## config.mk

```make
export PLATFORM = ihp-sg13g2
export DESIGN_NAME = half_subtractor_flat
export DESIGN_NICKNAME = d
export VERILOG_FILES = /design/src/rtl/half_subtractor_if.sv /design/src/rtl/half_subtractor.sv /design/src/flat_wrapper.sv
export SDC_FILE = /design/constraint.sdc
export NUM_CORES = 1
export LEC_CHECK = 0
export BUFFER_PORTS_ARGS = -buffer_cell sg13g2_buf_2
export CAP_MARGIN = 20
export CORE_MARGIN = 20
export CORE_UTILIZATION = 48
export CTS_BUF_LIST = sg13g2_buf_4 sg13g2_buf_8 sg13g2_buf_16
export DETAILED_ROUTE_END_ITERATION = 16
export PLACE_DENSITY = 0.86
export RECOVER_POWER = 100
export SYNTH_ARGS = -nofsm -noshare
export SYNTH_HDL_FRONTEND = slang
export SYNTH_SLANG_ARGS = --single-unit
```

## constraint.sdc

```tcl
create_clock -name clk -period 1.12 [get_ports clk]
set_input_delay 0.112 -clock clk [delete_from_list [all_inputs] [get_ports clk]]
set_output_delay 0.112 -clock clk [all_outputs]
set_load 0.01 [all_outputs]
```

## src/rtl/half_subtractor_if.sv

```systemverilog
// Lane operand/result bundle for the half subtractor.
// The block drives results through the slave modport; a producer uses master.
interface half_subtractor_if #(
   parameter int WIDTH = 1,
   parameter int CNT_W = 16
);
   logic [WIDTH-1:0] A;
   logic [WIDTH-1:0] B;
   logic             in_valid;
   logic             cnt_clr;
   logic [WIDTH-1:0] Difference;
   logic [WIDTH-1:0] Borrow;
   logic [WIDTH-1:0] diff_q;
   logic [WIDTH-1:0] borrow_q;
   logic             out_valid;
   logic [CNT_W-1:0] borrow_cnt;

   modport master (
      output A, B, in_valid, cnt_clr,
      input  Difference, Borrow, diff_q, borrow_q, out_valid, borrow_cnt
   );

   modport slave (
      input  A, B, in_valid, cnt_clr,
      output Difference, Borrow, diff_q, borrow_q, out_valid, borrow_cnt
   );
endinterface

```

## src/rtl/half_subtractor.sv

```systemverilog
// Vector of independent 1-bit half subtractors (A - B per lane).
// Combinational difference/borrow, a valid-qualified registered copy,
// and a saturating count of captures that carried any borrow.

// One lane: comb result plus its capture register.
module half_subtractor_lane (
   input  logic clk,
   input  logic rst_n,
   input  logic a_i,
   input  logic b_i,
   input  logic cap_i,
   output logic diff_o,
   output logic borrow_o,
   output logic diff_q_o,
   output logic borrow_q_o
);
   logic diff_q;
   logic borrow_q;

   assign diff_o   = a_i ^ b_i;
   assign borrow_o = ~a_i & b_i;

   // Capture the comb result on a valid edge, otherwise hold.
   always_ff @(posedge clk or negedge rst_n) begin
      if (!rst_n) begin
         diff_q   <= 1'b0;
         borrow_q <= 1'b0;
      end else if (cap_i) begin
         diff_q   <= diff_o;
         borrow_q <= borrow_o;
      end
   end

   assign diff_q_o   = diff_q;
   assign borrow_q_o = borrow_q;
endmodule

module half_subtractor #(
   parameter int WIDTH = 1,
   parameter int CNT_W = 16
) (
   input  logic                clk,
   input  logic                rst_n,
   half_subtractor_if.slave    bus
);
   logic [WIDTH-1:0] diff;
   logic [WIDTH-1:0] borrow;
   logic [WIDTH-1:0] diff_q;
   logic [WIDTH-1:0] borrow_q;
   logic             out_valid_q;
   logic [CNT_W-1:0] cnt_q;
   logic [CNT_W-1:0] cnt_d;

   // No borrow chaining: every lane sees only its own A/B bit.
   for (genvar g = 0; g < WIDTH; g++) begin : g_lane
      half_subtractor_lane u_lane (
         .clk        (clk),
         .rst_n      (rst_n),
         .a_i        (bus.A[g]),
         .b_i        (bus.B[g]),
         .cap_i      (bus.in_valid),
         .diff_o     (diff[g]),
         .borrow_o   (borrow[g]),
         .diff_q_o   (diff_q[g]),
         .borrow_q_o (borrow_q[g])
      );
   end

   // Valid follows in_valid by one cycle; a reset drops any in-flight capture.
   always_ff @(posedge clk or negedge rst_n) begin
      if (!rst_n) out_valid_q <= 1'b0;
      else        out_valid_q <= bus.in_valid;
   end

   // Counter next state: clear wins, then saturating increment on a borrow capture.
   always_comb begin
      cnt_d = cnt_q;
      if (bus.cnt_clr)
         cnt_d = '0;
      else if (bus.in_valid && (|borrow) && (cnt_q != {CNT_W{1'b1}}))
         cnt_d = cnt_q + CNT_W'(1);
   end

   // Borrow-event counter register.
   always_ff @(posedge clk or negedge rst_n) begin
      if (!rst_n) cnt_q <= '0;
      else        cnt_q <= cnt_d;
   end

   assign bus.Difference = diff;
   assign bus.Borrow     = borrow;
   assign bus.diff_q     = diff_q;
   assign bus.borrow_q   = borrow_q;
   assign bus.out_valid  = out_valid_q;
   assign bus.borrow_cnt = cnt_q;
endmodule

```

## src/flat_wrapper.sv

```systemverilog
// flat-port wrapper written by rule: the top's interface ports become plain ports
module half_subtractor_flat 
#(
   parameter int WIDTH = 1,
   parameter int CNT_W = 16
)
  (clk, rst_n, bus_A, bus_B, bus_in_valid, bus_cnt_clr, bus_Difference, bus_Borrow, bus_diff_q, bus_borrow_q, bus_out_valid, bus_borrow_cnt);
  half_subtractor_if #(.WIDTH(WIDTH), .CNT_W(CNT_W)) bus_i ();
  input  logic clk;
  input  logic rst_n;
  input wire logic [$bits(bus_i.A)-1:0] bus_A;
  input wire logic [$bits(bus_i.B)-1:0] bus_B;
  input wire logic [$bits(bus_i.in_valid)-1:0] bus_in_valid;
  input wire logic [$bits(bus_i.cnt_clr)-1:0] bus_cnt_clr;
  output wire logic [$bits(bus_i.Difference)-1:0] bus_Difference;
  output wire logic [$bits(bus_i.Borrow)-1:0] bus_Borrow;
  output wire logic [$bits(bus_i.diff_q)-1:0] bus_diff_q;
  output wire logic [$bits(bus_i.borrow_q)-1:0] bus_borrow_q;
  output wire logic [$bits(bus_i.out_valid)-1:0] bus_out_valid;
  output wire logic [$bits(bus_i.borrow_cnt)-1:0] bus_borrow_cnt;
  assign bus_i.A = bus_A;
  assign bus_i.B = bus_B;
  assign bus_i.in_valid = bus_in_valid;
  assign bus_i.cnt_clr = bus_cnt_clr;
  assign bus_Difference = bus_i.Difference;
  assign bus_Borrow = bus_i.Borrow;
  assign bus_diff_q = bus_i.diff_q;
  assign bus_borrow_q = bus_i.borrow_q;
  assign bus_out_valid = bus_i.out_valid;
  assign bus_borrow_cnt = bus_i.borrow_cnt;
  half_subtractor #(.WIDTH(WIDTH), .CNT_W(CNT_W)) u_core (.clk(clk), .rst_n(rst_n), .bus(bus_i));
endmodule
```

==> results.yml, run 1 <==
sta:
  worst_slew_pin_slew_ns: 0.2363
  hold_viol: 0
  drv_fanout: 0
  fin_skew_ns: 0.006243
  finalCriticalPeriod_ns: 1.100
  setup_viol: 0
  finalMaxSlewViolations: 0
  setup_ws_ns: 0.02025
  finalSetupTns_ns: 0
  fmax_mhz: 909.3
  relSlewSlack: 0.9058
  post-route-period-util: 0.9819
setup_path:
  cp-end-kind: "register"
  cp.required_ns: 1.20
  crit_fanout: 5
  cp-start-kind: "register"
  critical_path_class: "reg -> reg"
  cp.arrival_ns: 1.18
cells_and_area:
  final_area_um2: 2312
  diodes: 0
  drive_gt1_frac: 0.1280
  final_nets: 170
  fill_cells: 185
  area_growth_pct: 23.93
  finalNonFillerCells: 164
placement:
  dpl_worst_slack_ns: -0.03113
  place_congestion: 0.4923
  dp.cells: 156
  place_area_um2: 2234
  hpwlAfterDp_um: 3113
  port_buffers: 26
min_path:
  hp-class: "in -> reg"
synth:
  ys_warn_count: 1
  synth_seq_cells: 19
  synthTopCellsByCount: "dfrbpq_1 (19), nor2_1 (12), inv_1 (11), nor3_1 (7)"
  synthDistinctLibCells: 26
  syn_nets: 119
  synthFlopType: "dfrbpq_1"
  netlist_top_cells_area: "dfrbpq_1 (50%), mux2_1 (5.8%), nor2_1 (4.7%)"
  synth_largest_area_cell: "dfrbpq_1"
  syn-instance-count: 113
  syn_avg_cell_area_um2: 16.51
  synth.most_common_cell: "dfrbpq_1"
  syn-cell-area_um2: 1865
  synth-seq-area-share: 0.4990
  netlist.area_leader.share: 0.4990
drt:
  vias: 1007
  post_drt_wl_per_cell_um: 23.97
  wirelength_um: 3931
  dr.pass1.iters: 4
  viasPerCell: 6.140
  postRouteAntennaNets: 0
  drt_iter0_drc: 79
  drc: 0
clocking:
  clkLatencyLatePin_ns: 0.19
  clockBufferDepth: 2
  numCtsBuffers: 5
  ctsHtreeMaxLevel: 2
  cts_tree: "done"
  cts_hold_buffers: 0
  clkTransAtPathRegs_ns: 0.04
  cts.sinks: 19
  root_buffer: "buf_4"
die:
  dieHeight_um: 102.3
  die_x_um: 102.3
  taps: 0
  num_io_pins: 27
  row_count: 15
  core-area_um2: 3511
  initial_core_util: 0.5313
  dieArea_um2: 10470
grt:
  grt_usage: 0.05515
  grt_max_degree: 9
  antenna_found_initial: 0
  grt_pass1_vias: 1005
  grt_overflow_total: 0
  grt_first_pass_wirelength_um: 6336
run_status:
  outcome: "finished clean"
run:
  max_cap_violations: 0
power_and_ir_drop:
  p_leak_uw: 0.08429
  irDropWorstVdd_mv: 8.021
  powerDensity_nw_per_um2: 569.4
## metal layers
metal / track usage / wire (um) / part of all wire
Metal2: 0.1513 / 2148 / 0.55
Metal3: 0.07763 / 1586 / 0.40
Metal5: 0 / 0 / 0
Metal4: 0.001840 / 197 / 0.050
## cell families after synthesis
kind of cell	Yosys count	share of synthesized area
xor gates and xnor gates	1	0.007782
DFF	19	0.4990
buffers and inverters	14	0.04377
and+or+nand+nor	60	0.3171
muxes	6	0.05837
AOI/OAI and AO/OA	13	0.07393
## registers in the layout (all words and copies together) (netlist names)
signal and cells:
u_core.bus.out_valid 1, u_core.g_lane.u_lane.borrow_q_o 1, u_core.bus.borrow_cnt 16, u_core.g_lane.u_lane.diff_q_o 1
## cells in the final DEF, fill, tap and decap left out, types with 2 or more instances in the layout
| master | n |
|---|---|
| a21oi_1 | 6 |
| a221oi_1 | 3 |
| and2_1 | 4 |
| and4_1 | 2 |
| buf_1 | 41 |
| buf_2 | 5 |
| buf_4 | 5 |
| dfrbpq_1 | 17 |
| dfrbpq_2 | 2 |
| inv_1 | 13 |
| mux2_1 | 6 |
| nand2_1 | 3 |
| nand3_1 | 4 |
| nand4_1 | 5 |
| nor2_1 | 12 |
| nor2_2 | 2 |
| nor2b_1 | 5 |
| nor3_1 | 6 |
| nor3_2 | 2 |
| nor4_1 | 5 |
| nor4_2 | 2 |
| o21ai_1 | 3 |
| or2_1 | 2 |
## timing repair
action	in CTS	in global routing
hold endpoints to repair	0	0
setup buffers	0	1
endpoints found under the setup margin	0	10
resized for setup	0	3
## power by group
part | switching [uW] | internal (uW)
Clock | 159 | 169
Sequential | 3.67 | 928
Combinational | 36.2 | 20.4
Total | 199 | 1120
## worst paths after layout
check / start / end / cells past startpoint / slack (ns)
worst min-delay path: bus_in_valid / u_core.bus.out_valid$_DFF_PN0_ / 1 / 0.07
worst max-delay path: u_core.bus.borrow_cnt[6]$_DFFE_PN0P_ / u_core.bus.borrow_cnt[7]$_DFFE_PN0P_ / 5 / 0.02
min in group asynchronous: rst_n / u_core.bus.borrow_cnt[0]$_DFFE_PN0P_ / 1 / 0.22
worst min register to register: u_core.g_lane[0].u_lane.borrow_q_o$_DFFE_PN0P_ / u_core.g_lane[0].u_lane.borrow_q_o$_DFFE_PN0P_ / 2 / 0.30
max in group asynchronous: rst_n / u_core.bus.borrow_cnt[5]$_DFFE_PN0P_ / 2 / 0.60
worst max register to register: u_core.bus.borrow_cnt[6]$_DFFE_PN0P_ / u_core.bus.borrow_cnt[7]$_DFFE_PN0P_ / 5 / 0.02
## critical path: stages, from the launching register on
cell and delay, ns:
dfrbpq_1 0.21, nand4_1 0.14, buf_2 0.14, nor4_2 0.16, nor2b_2 0.17, mux2_1 0.17
## per-stage QoR
stage / utilization / hold WS, ns / power (uW)
floorplan: - / 0.1442 / 967.1
global placement: 0.6362 / 0.2315 / 1002
detailed placement: 0.6362 / 0.2383 / 1005
CTS: 0.6599 / 0.04207 / 1325
global route: 0.6584 / 0.06729 / 1355
finish: 0.6584 / 0.06705 / 1316
## layout make-up
type / instances / area [um^2] / share of cell area
Clock buffer: 5 / 72.58 / 0.03140
Clock inverter: 2 / 10.89 / 0.004710
Inverter: 11 / 59.88 / 0.02590
Multi-Input combinational cell: 80 / 867.3 / 0.3752
Sequential cell: 19 / 934.4 / 0.4042
Timing Repair Buffer: 47 / 366.5 / 0.1586
(Power assumes the default switching activity.)
==> inputs of run 2 (changes only) <==
--- a/config.mk
+++ b/config.mk
@@ -11,7 +11,7 @@
 export CORE_UTILIZATION = 48
 export CTS_BUF_LIST = sg13g2_buf_4 sg13g2_buf_8 sg13g2_buf_16
 export DETAILED_ROUTE_END_ITERATION = 16
-export PLACE_DENSITY = 0.86
+export PLACE_DENSITY = 0.82
 export RECOVER_POWER = 100
 export SYNTH_ARGS = -nofsm -noshare
 export SYNTH_HDL_FRONTEND = slang
==> results.yml, run 2 (synthesis gave the netlist of run 1 again) <==
min_path:
  holdPathStages: 1
  hp-class: "in -> reg"
  min_to: "u_core.bus.out_valid$_DFF_PN0_"
  worstHoldStart: "bus_in_valid"
drt:
  vias: 1022
  wirelength_um: 4033
  wl_metal3_um: 1537
  wl_metal4_um: 197
  postRouteAntennaNets: 0
  drt_iter0_drc: 84
  drc: 0
  post_drt_wl_per_cell_um: 24.15
  viasPerCell: 6.120
  metal2Wirelength_um: 2298
  dr.pass1.iters: 4
sta:
  drv_fanout: 0
  finalMaxSlewViolations: 0
  post-route-period-util: 0.9411
  relSlewSlack: 0.9096
  setup_viol: 0
  fin_skew_ns: 0.003856
  fmax_mhz: 948.8
  worst_slew_pin_slew_ns: 0.2268
  setup_ws_ns: 0.06600
  finalCriticalPeriod_ns: 1.054
  hold_viol: 0
  whs_ns: 0.06522
placement:
  dpl_worst_slack_ns: 0.01300
  port_buffers: 26
  hpwlAfterDp_um: 3086
  place_congestion: 0.5009
setup_path:
  cp.arrival_ns: 1.11
  cp-end-kind: "register"
  r2r-start: "u_core.bus.borrow_cnt[1]$_DFFE_PN0P_"
  crit_chain: "nand2_1 -> buf_1 -> nor3_2 -> buf_2 -> and2_1 -> a221oi_1"
  rrSetupSlack_ns: 0.07
  cp-start-kind: "register"
  cp.required_ns: 1.18
  regToRegEndpoint: "u_core.bus.borrow_cnt[14]$_DFFE_PN0P_"
  critical_path.max_stage_delay_ns: 0.22
  slowest_stage: "dfrbpq_1"
  crit_fanout: 5
  ff2ff_path_depth: 6
  critical_path_class: "reg -> reg"
power_and_ir_drop:
  p_leak_uw: 0.08045
  irDropWorstVdd_mv: 3.170
  powerDensity_nw_per_um2: 559.1
grt:
  grt_overflow_total: 0
  grt_first_pass_wirelength_um: 5997
  antenna_found_initial: 0
  grt_pass1_vias: 949
  grt_max_degree: 9
  grt_usage: 0.05249
cells_and_area:
  drive_gt1_frac: 0.1557
  fill_cells: 194
  final_common_cell: "buf_1"
  multi_input_area_um2: 890.9
  register_area_um2: 936.2
  largest_reg_flops: 16
  area_growth_pct: 25.78
  final_nets: 173
  final_cell_mix: "buf_1 (43), dfrbpq_1 (16), inv_1 (13), nor2_1 (12), buf_2 (7)"
  diodes: 0
die:
  num_io_pins: 27
  taps: 0
  dieArea_um2: 10470
  die_x_um: 102.3
  row_count: 15
  dieHeight_um: 102.3
  core-area_um2: 3511
  initial_core_util: 0.5313
clocking:
  cts_hold_buffers: 0
  numCtsBuffers: 5
  clkLatencyLatePin_ns: 0.19
  clkTransAtPathRegs_ns: 0.04
  root_buffer: "buf_4"
  cts.sinks: 19
  clockBufferDepth: 2
  ctsHtreeMaxLevel: 2
  cts_tree: "done"
run:
  max_cap_violations: 0
run_status:
  outcome: "finished clean"
## run 2: how the worst max path moves through the flow
stage / end / depth (start not counted) / startpoint / slack [ns]
floorplan: u_core.bus.borrow_cnt[7]$_DFFE_PN0P_ / 4 / u_core.bus.borrow_cnt[5]$_DFFE_PN0P_ / 0.003
CTS: u_core.bus.borrow_cnt[9]$_DFFE_PN0P_ / 5 / u_core.bus.borrow_cnt[10]$_DFFE_PN0P_ / 0.03
detailed placement: u_core.bus.borrow_cnt[14]$_DFFE_PN0P_ / 6 / bus_A / 0.01
global placement: u_core.bus.borrow_cnt[8]$_DFFE_PN0P_ / 5 / bus_A / 0.05
finish: u_core.bus.borrow_cnt[14]$_DFFE_PN0P_ / 6 / u_core.bus.borrow_cnt[1]$_DFFE_PN0P_ / 0.07
global route: u_core.bus.borrow_cnt[14]$_DFFE_PN0P_ / 5 / u_core.bus.borrow_cnt[7]$_DFFE_PN0P_ / -0.02
## run 2: worst max-delay path: cells and delay by family, from the launching register on
| kind | cells | cell delay, ns |
|---|---|---|
| simple gates | 3 | 0.37 |
| buf+inv | 2 | 0.25 |
| flops | 1 | 0.22 |
| compound gates | 1 | 0.08 |
## run 2: where the power goes
group / internal (uW) / switching (uW) / total (uW)
Combinational: 20.4 / 36.7 / 57.1
Sequential: 928 / 3.94 / 932
Clock: 169 / 153 / 322
Total: 1120 / 194 / 1310
## run 2: through the flow
| stage | util | cell area [um^2] | total power, uW | TNS, ns | std cells |
|---|---|---|---|---|---|
| 2_1_floorplan | - | 1872 | 967.1 | 0 | 113 |
| 3_3_place_gp | 0.6351 | 2230 | 1003 | 0 | 155 |
| 3_5_place_dp | 0.6351 | 2230 | 1005 | 0 | 155 |
| 4_1_cts | 0.6589 | 2313 | 1324 | 0 | 162 |
| 6_report | 0.6682 | 2346 | 1312 | 0 | 167 |
| 5_1_grt | 0.6682 | 2346 | 1349 | -0.02681 | 167 |
## run 2: layout make-up
type / instances / share of cell area
Timing Repair Buffer: 50 / 0.1601
Inverter: 11 / 0.02552
Sequential cell: 19 / 0.3991
Clock inverter: 2 / 0.004640
Multi-Input combinational cell: 80 / 0.3797
Clock buffer: 5 / 0.03094
## run 2: what timing repair did
action / CTS / global route
endpoints found under the setup margin: 0 / 7
resized for setup: 0 / 6
setup buffers: 0 / 5
## run 2: per-layer routing
metal,vias up,global-route usage,part of all wire
Metal4,0,0.004140,0.049
Metal5,-,0,0
Metal1,523,-,-
Metal3,39,0.07114,0.38
Metal2,460,0.1454,0.57
==> inputs of run 3 (changes only) <==
--- a/config.mk
+++ b/config.mk
@@ -5,6 +5,7 @@
 export SDC_FILE = /design/constraint.sdc
 export NUM_CORES = 1
 export LEC_CHECK = 0
+export ABC_AREA = 1
 export BUFFER_PORTS_ARGS = -buffer_cell sg13g2_buf_2
 export CAP_MARGIN = 20
 export CORE_MARGIN = 20
@@ -16,3 +17,4 @@
 export SYNTH_ARGS = -nofsm -noshare
 export SYNTH_HDL_FRONTEND = slang
 export SYNTH_SLANG_ARGS = --single-unit
+export TNS_END_PERCENT = 10
==> results.yml, run 3 <==
synth:
  netlist_top_cells_area: "dfrbpq_1 (49%), nand2_1 (13%), nand3_1 (7.6%)"
  synth_seq_cells: 19
  synthDistinctLibCells: 18
  synthTopCellsByCount: "nand2_1 (34), dfrbpq_1 (19), inv_1 (18), nor2_1 (18), nand3_1 (16)"
  syn_nets: 145
  syn-instance-count: 139
  synth-seq-area-share: 0.4876
  syn_avg_cell_area_um2: 13.73
  ys_warn_count: 1
  syn-cell-area_um2: 1909
  synth_largest_area_cell: "dfrbpq_1"
  synthFlopType: "dfrbpq_1"
  synth.most_common_cell: "nand2_1"
  netlist.area_leader.share: 0.4876
setup_path:
  critical_path_buf_inv_count: 2
  cp-end-kind: "register"
  rrSetupSlack_ns: -0.35
  regToRegEndpoint: "u_core.bus.borrow_cnt[3]$_DFFE_PN0P_"
  crit_fanout: 4
  cp.required_ns: 1.19
  cp-start-kind: "register"
  crit_top_cell: "nor3_2"
  ff2ff_path_depth: 11
  r2r-start: "u_core.bus.borrow_cnt[3]$_DFFE_PN0P_"
  cp.arrival_ns: 1.54
  slowest_stage: "dfrbpq_2"
  cp_top_family: "simple AND/OR/NAND/NOR gates"
  critical_path.max_stage_delay_ns: 0.19
  critical_path_class: "reg -> reg"
  crit_chain: "inv_1 -> nor3_2 -> nand4_1 -> nor3_2 -> nand4_1 -> nor3_2 -> nand3_1 -> nand2_2 -> buf_2 -> nand3_1 -> nand2_1"
sta:
  finalCriticalPeriod_ns: 1.471
  rsz0062_at_grt: "yes"
  worst_slew_pin_slew_ns: 0.2402
  hold_viol: 0
  whs_ns: 0.05706
  setup_ws_ns: -0.3513
  fin_skew_ns: 0.003050
  setup_viol: 16
  post-route-period-util: 1.314
  finalMaxSlewViolations: 0
  finalSetupTns_ns: -5.224
  drv_fanout: 0
  fmax_mhz: 679.7
  relSlewSlack: 0.9042
power_and_ir_drop:
  powerDensity_nw_per_um2: 550.0
  p_leak_uw: 0.07847
  swShare: 0.1537
  irDropWorstVdd_mv: 3.984
  p_switching_uw: 206.0
  p_comb_frac: 0.067
  seq_power_share: 0.700
  power_uw: 1340
  clkPwrFrac: 0.233
  p_int_uw: 1134
die:
  taps: 0
  initial_core_util: 0.5354
  die_x_um: 103.1
  row_count: 15
  core-area_um2: 3565
  dieHeight_um: 103.1
  num_io_pins: 27
  dieArea_um2: 10620
clocking:
  numCtsBuffers: 5
  clockBufferDepth: 2
  cts_tree: "done"
  cts_hold_buffers: 0
  root_buffer: "buf_4"
  clkTransAtPathRegs_ns: 0.04
  clkLatencyLatePin_ns: 0.19
  ctsHtreeMaxLevel: 2
  cts.sinks: 19
placement:
  place_congestion: 0.4793
  place_area_um2: 2380
  port_buffers: 26
  hpwlAfterDp_um: 3252
grt:
  grt_first_pass_wirelength_um: 6638
  grt_usage: 0.05674
  grt_pass1_vias: 1133
  metal3_usage: 0.08780
  grt_overflow_total: 0
  antenna_found_initial: 0
  use_metal4: 0.002273
  grtUsagemetal2: 0.1445
  grt_max_degree: 9
  top_usage_layer: "Metal2"
cells_and_area:
  final_area_um2: 2437
  final_nets: 207
  largest_reg_flops: 16
  area_growth_pct: 27.66
  final_cell_mix: "buf_1 (51), nand2_1 (34), inv_1 (18), nor2_1 (18)"
  diodes: 0
  final_common_cell: "buf_1"
  drive_gt1_frac: 0.1250
run_status:
  outcome: "finished, violations left"
  violations: "setup timing"
drt:
  vias: 1100
  wirelength_um: 4016
  postRouteAntennaNets: 0
  drt_iter0_drc: 59
  viasPerCell: 5.500
  post_drt_wl_per_cell_um: 20.08
  dr.pass1.iters: 4
  drc: 0
min_path:
  hp-class: "in -> reg"
  holdPathStages: 1
  min_to: "u_core.bus.out_valid$_DFF_PN0_"
  worstHoldStart: "bus_in_valid"
run:
  max_cap_violations: 0
==> run 3: cell type report <==
class / count / area (um^2)
Sequential cell: 19 / 936.2
Fill cell: 200 / 1129
Multi-Input combinational cell: 97 / 845.5
Clock buffer: 5 / 72.58
Clock inverter: 1 / 5.443
Inverter: 18 / 99.79
Timing Repair Buffer: 60 / 477.2
==> run 3: cells by family (layout without fill, tap and decap cells) <==
group	Yosys count	in the layout	share of synthesized area
AND/OR/NAND/NOR	93	93	0.4106
AO/OA/AOI/OAI	2	2	0.009506
flip-flops	19	19	0.4876
buffers and inverters	23	84	0.07510
XOR/XNOR	1	1	0.007605
multiplexers	1	1	0.009506
==> run 3: metal layers <==
metal	wire (um)	share of wire
Metal3	1663	0.41
Metal2	2238	0.56
Metal4	114	0.028
Metal5	0	0
==> run 3: worst reg2reg max path: cells and delay by family (launching register included) <==
family / cells / stage delay, ns
simple gates: 9 / 1.00
buf+inv: 2 / 0.16
flops: 1 / 0.19
==> run 3: through the flow <==
step / util / worst slack (ns) / std cells
floorplan: - / -0.5037 / 139
global placement: 0.6677 / -0.2589 / 194
detailed placement: 0.6677 / -0.3533 / 194
CTS: 0.6926 / -0.3744 / 200
global route: 0.6835 / -0.5552 / 200
finish: 0.6835 / -0.3513 / 200
==> run 3: worst max-delay path by stage <==
stage | start | endpoint | cells after the start | slack [ns]
floorplan | u_core.bus.borrow_cnt[0]$_DFFE_PN0P_ | u_core.bus.borrow_cnt[14]$_DFFE_PN0P_ | 12 | -0.50
global placement | u_core.bus.borrow_cnt[0]$_DFFE_PN0P_ | u_core.bus.borrow_cnt[4]$_DFFE_PN0P_ | 12 | -0.26
detailed placement | u_core.bus.borrow_cnt[3]$_DFFE_PN0P_ | u_core.bus.borrow_cnt[3]$_DFFE_PN0P_ | 12 | -0.35
CTS | u_core.bus.borrow_cnt[3]$_DFFE_PN0P_ | u_core.bus.borrow_cnt[9]$_DFFE_PN0P_ | 12 | -0.37
global route | u_core.bus.borrow_cnt[0]$_DFFE_PN0P_ | u_core.bus.borrow_cnt[3]$_DFFE_PN0P_ | 12 | -0.56
finish | u_core.bus.borrow_cnt[3]$_DFFE_PN0P_ | u_core.bus.borrow_cnt[3]$_DFFE_PN0P_ | 11 | -0.35
==> run 3: repair_timing <==
item,CTS,global route
resized for setup,1,5
setup buffers,0,0
setup endpoints to repair,16,16
==> run 3: power by group through the flow <==
stage | clock (uW) | sequential [uW] | combinational [uW]
6_report | 313 | 938 | 89.3
2_1_floorplan | 0 | 952 | 34.4
3_5_place_dp | 0 | 947 | 94.1
4_1_cts | 324 | 937 | 94.5
5_1_grt | 351 | 938 | 99.1
3_3_place_gp | 0 | 947 | 91.2
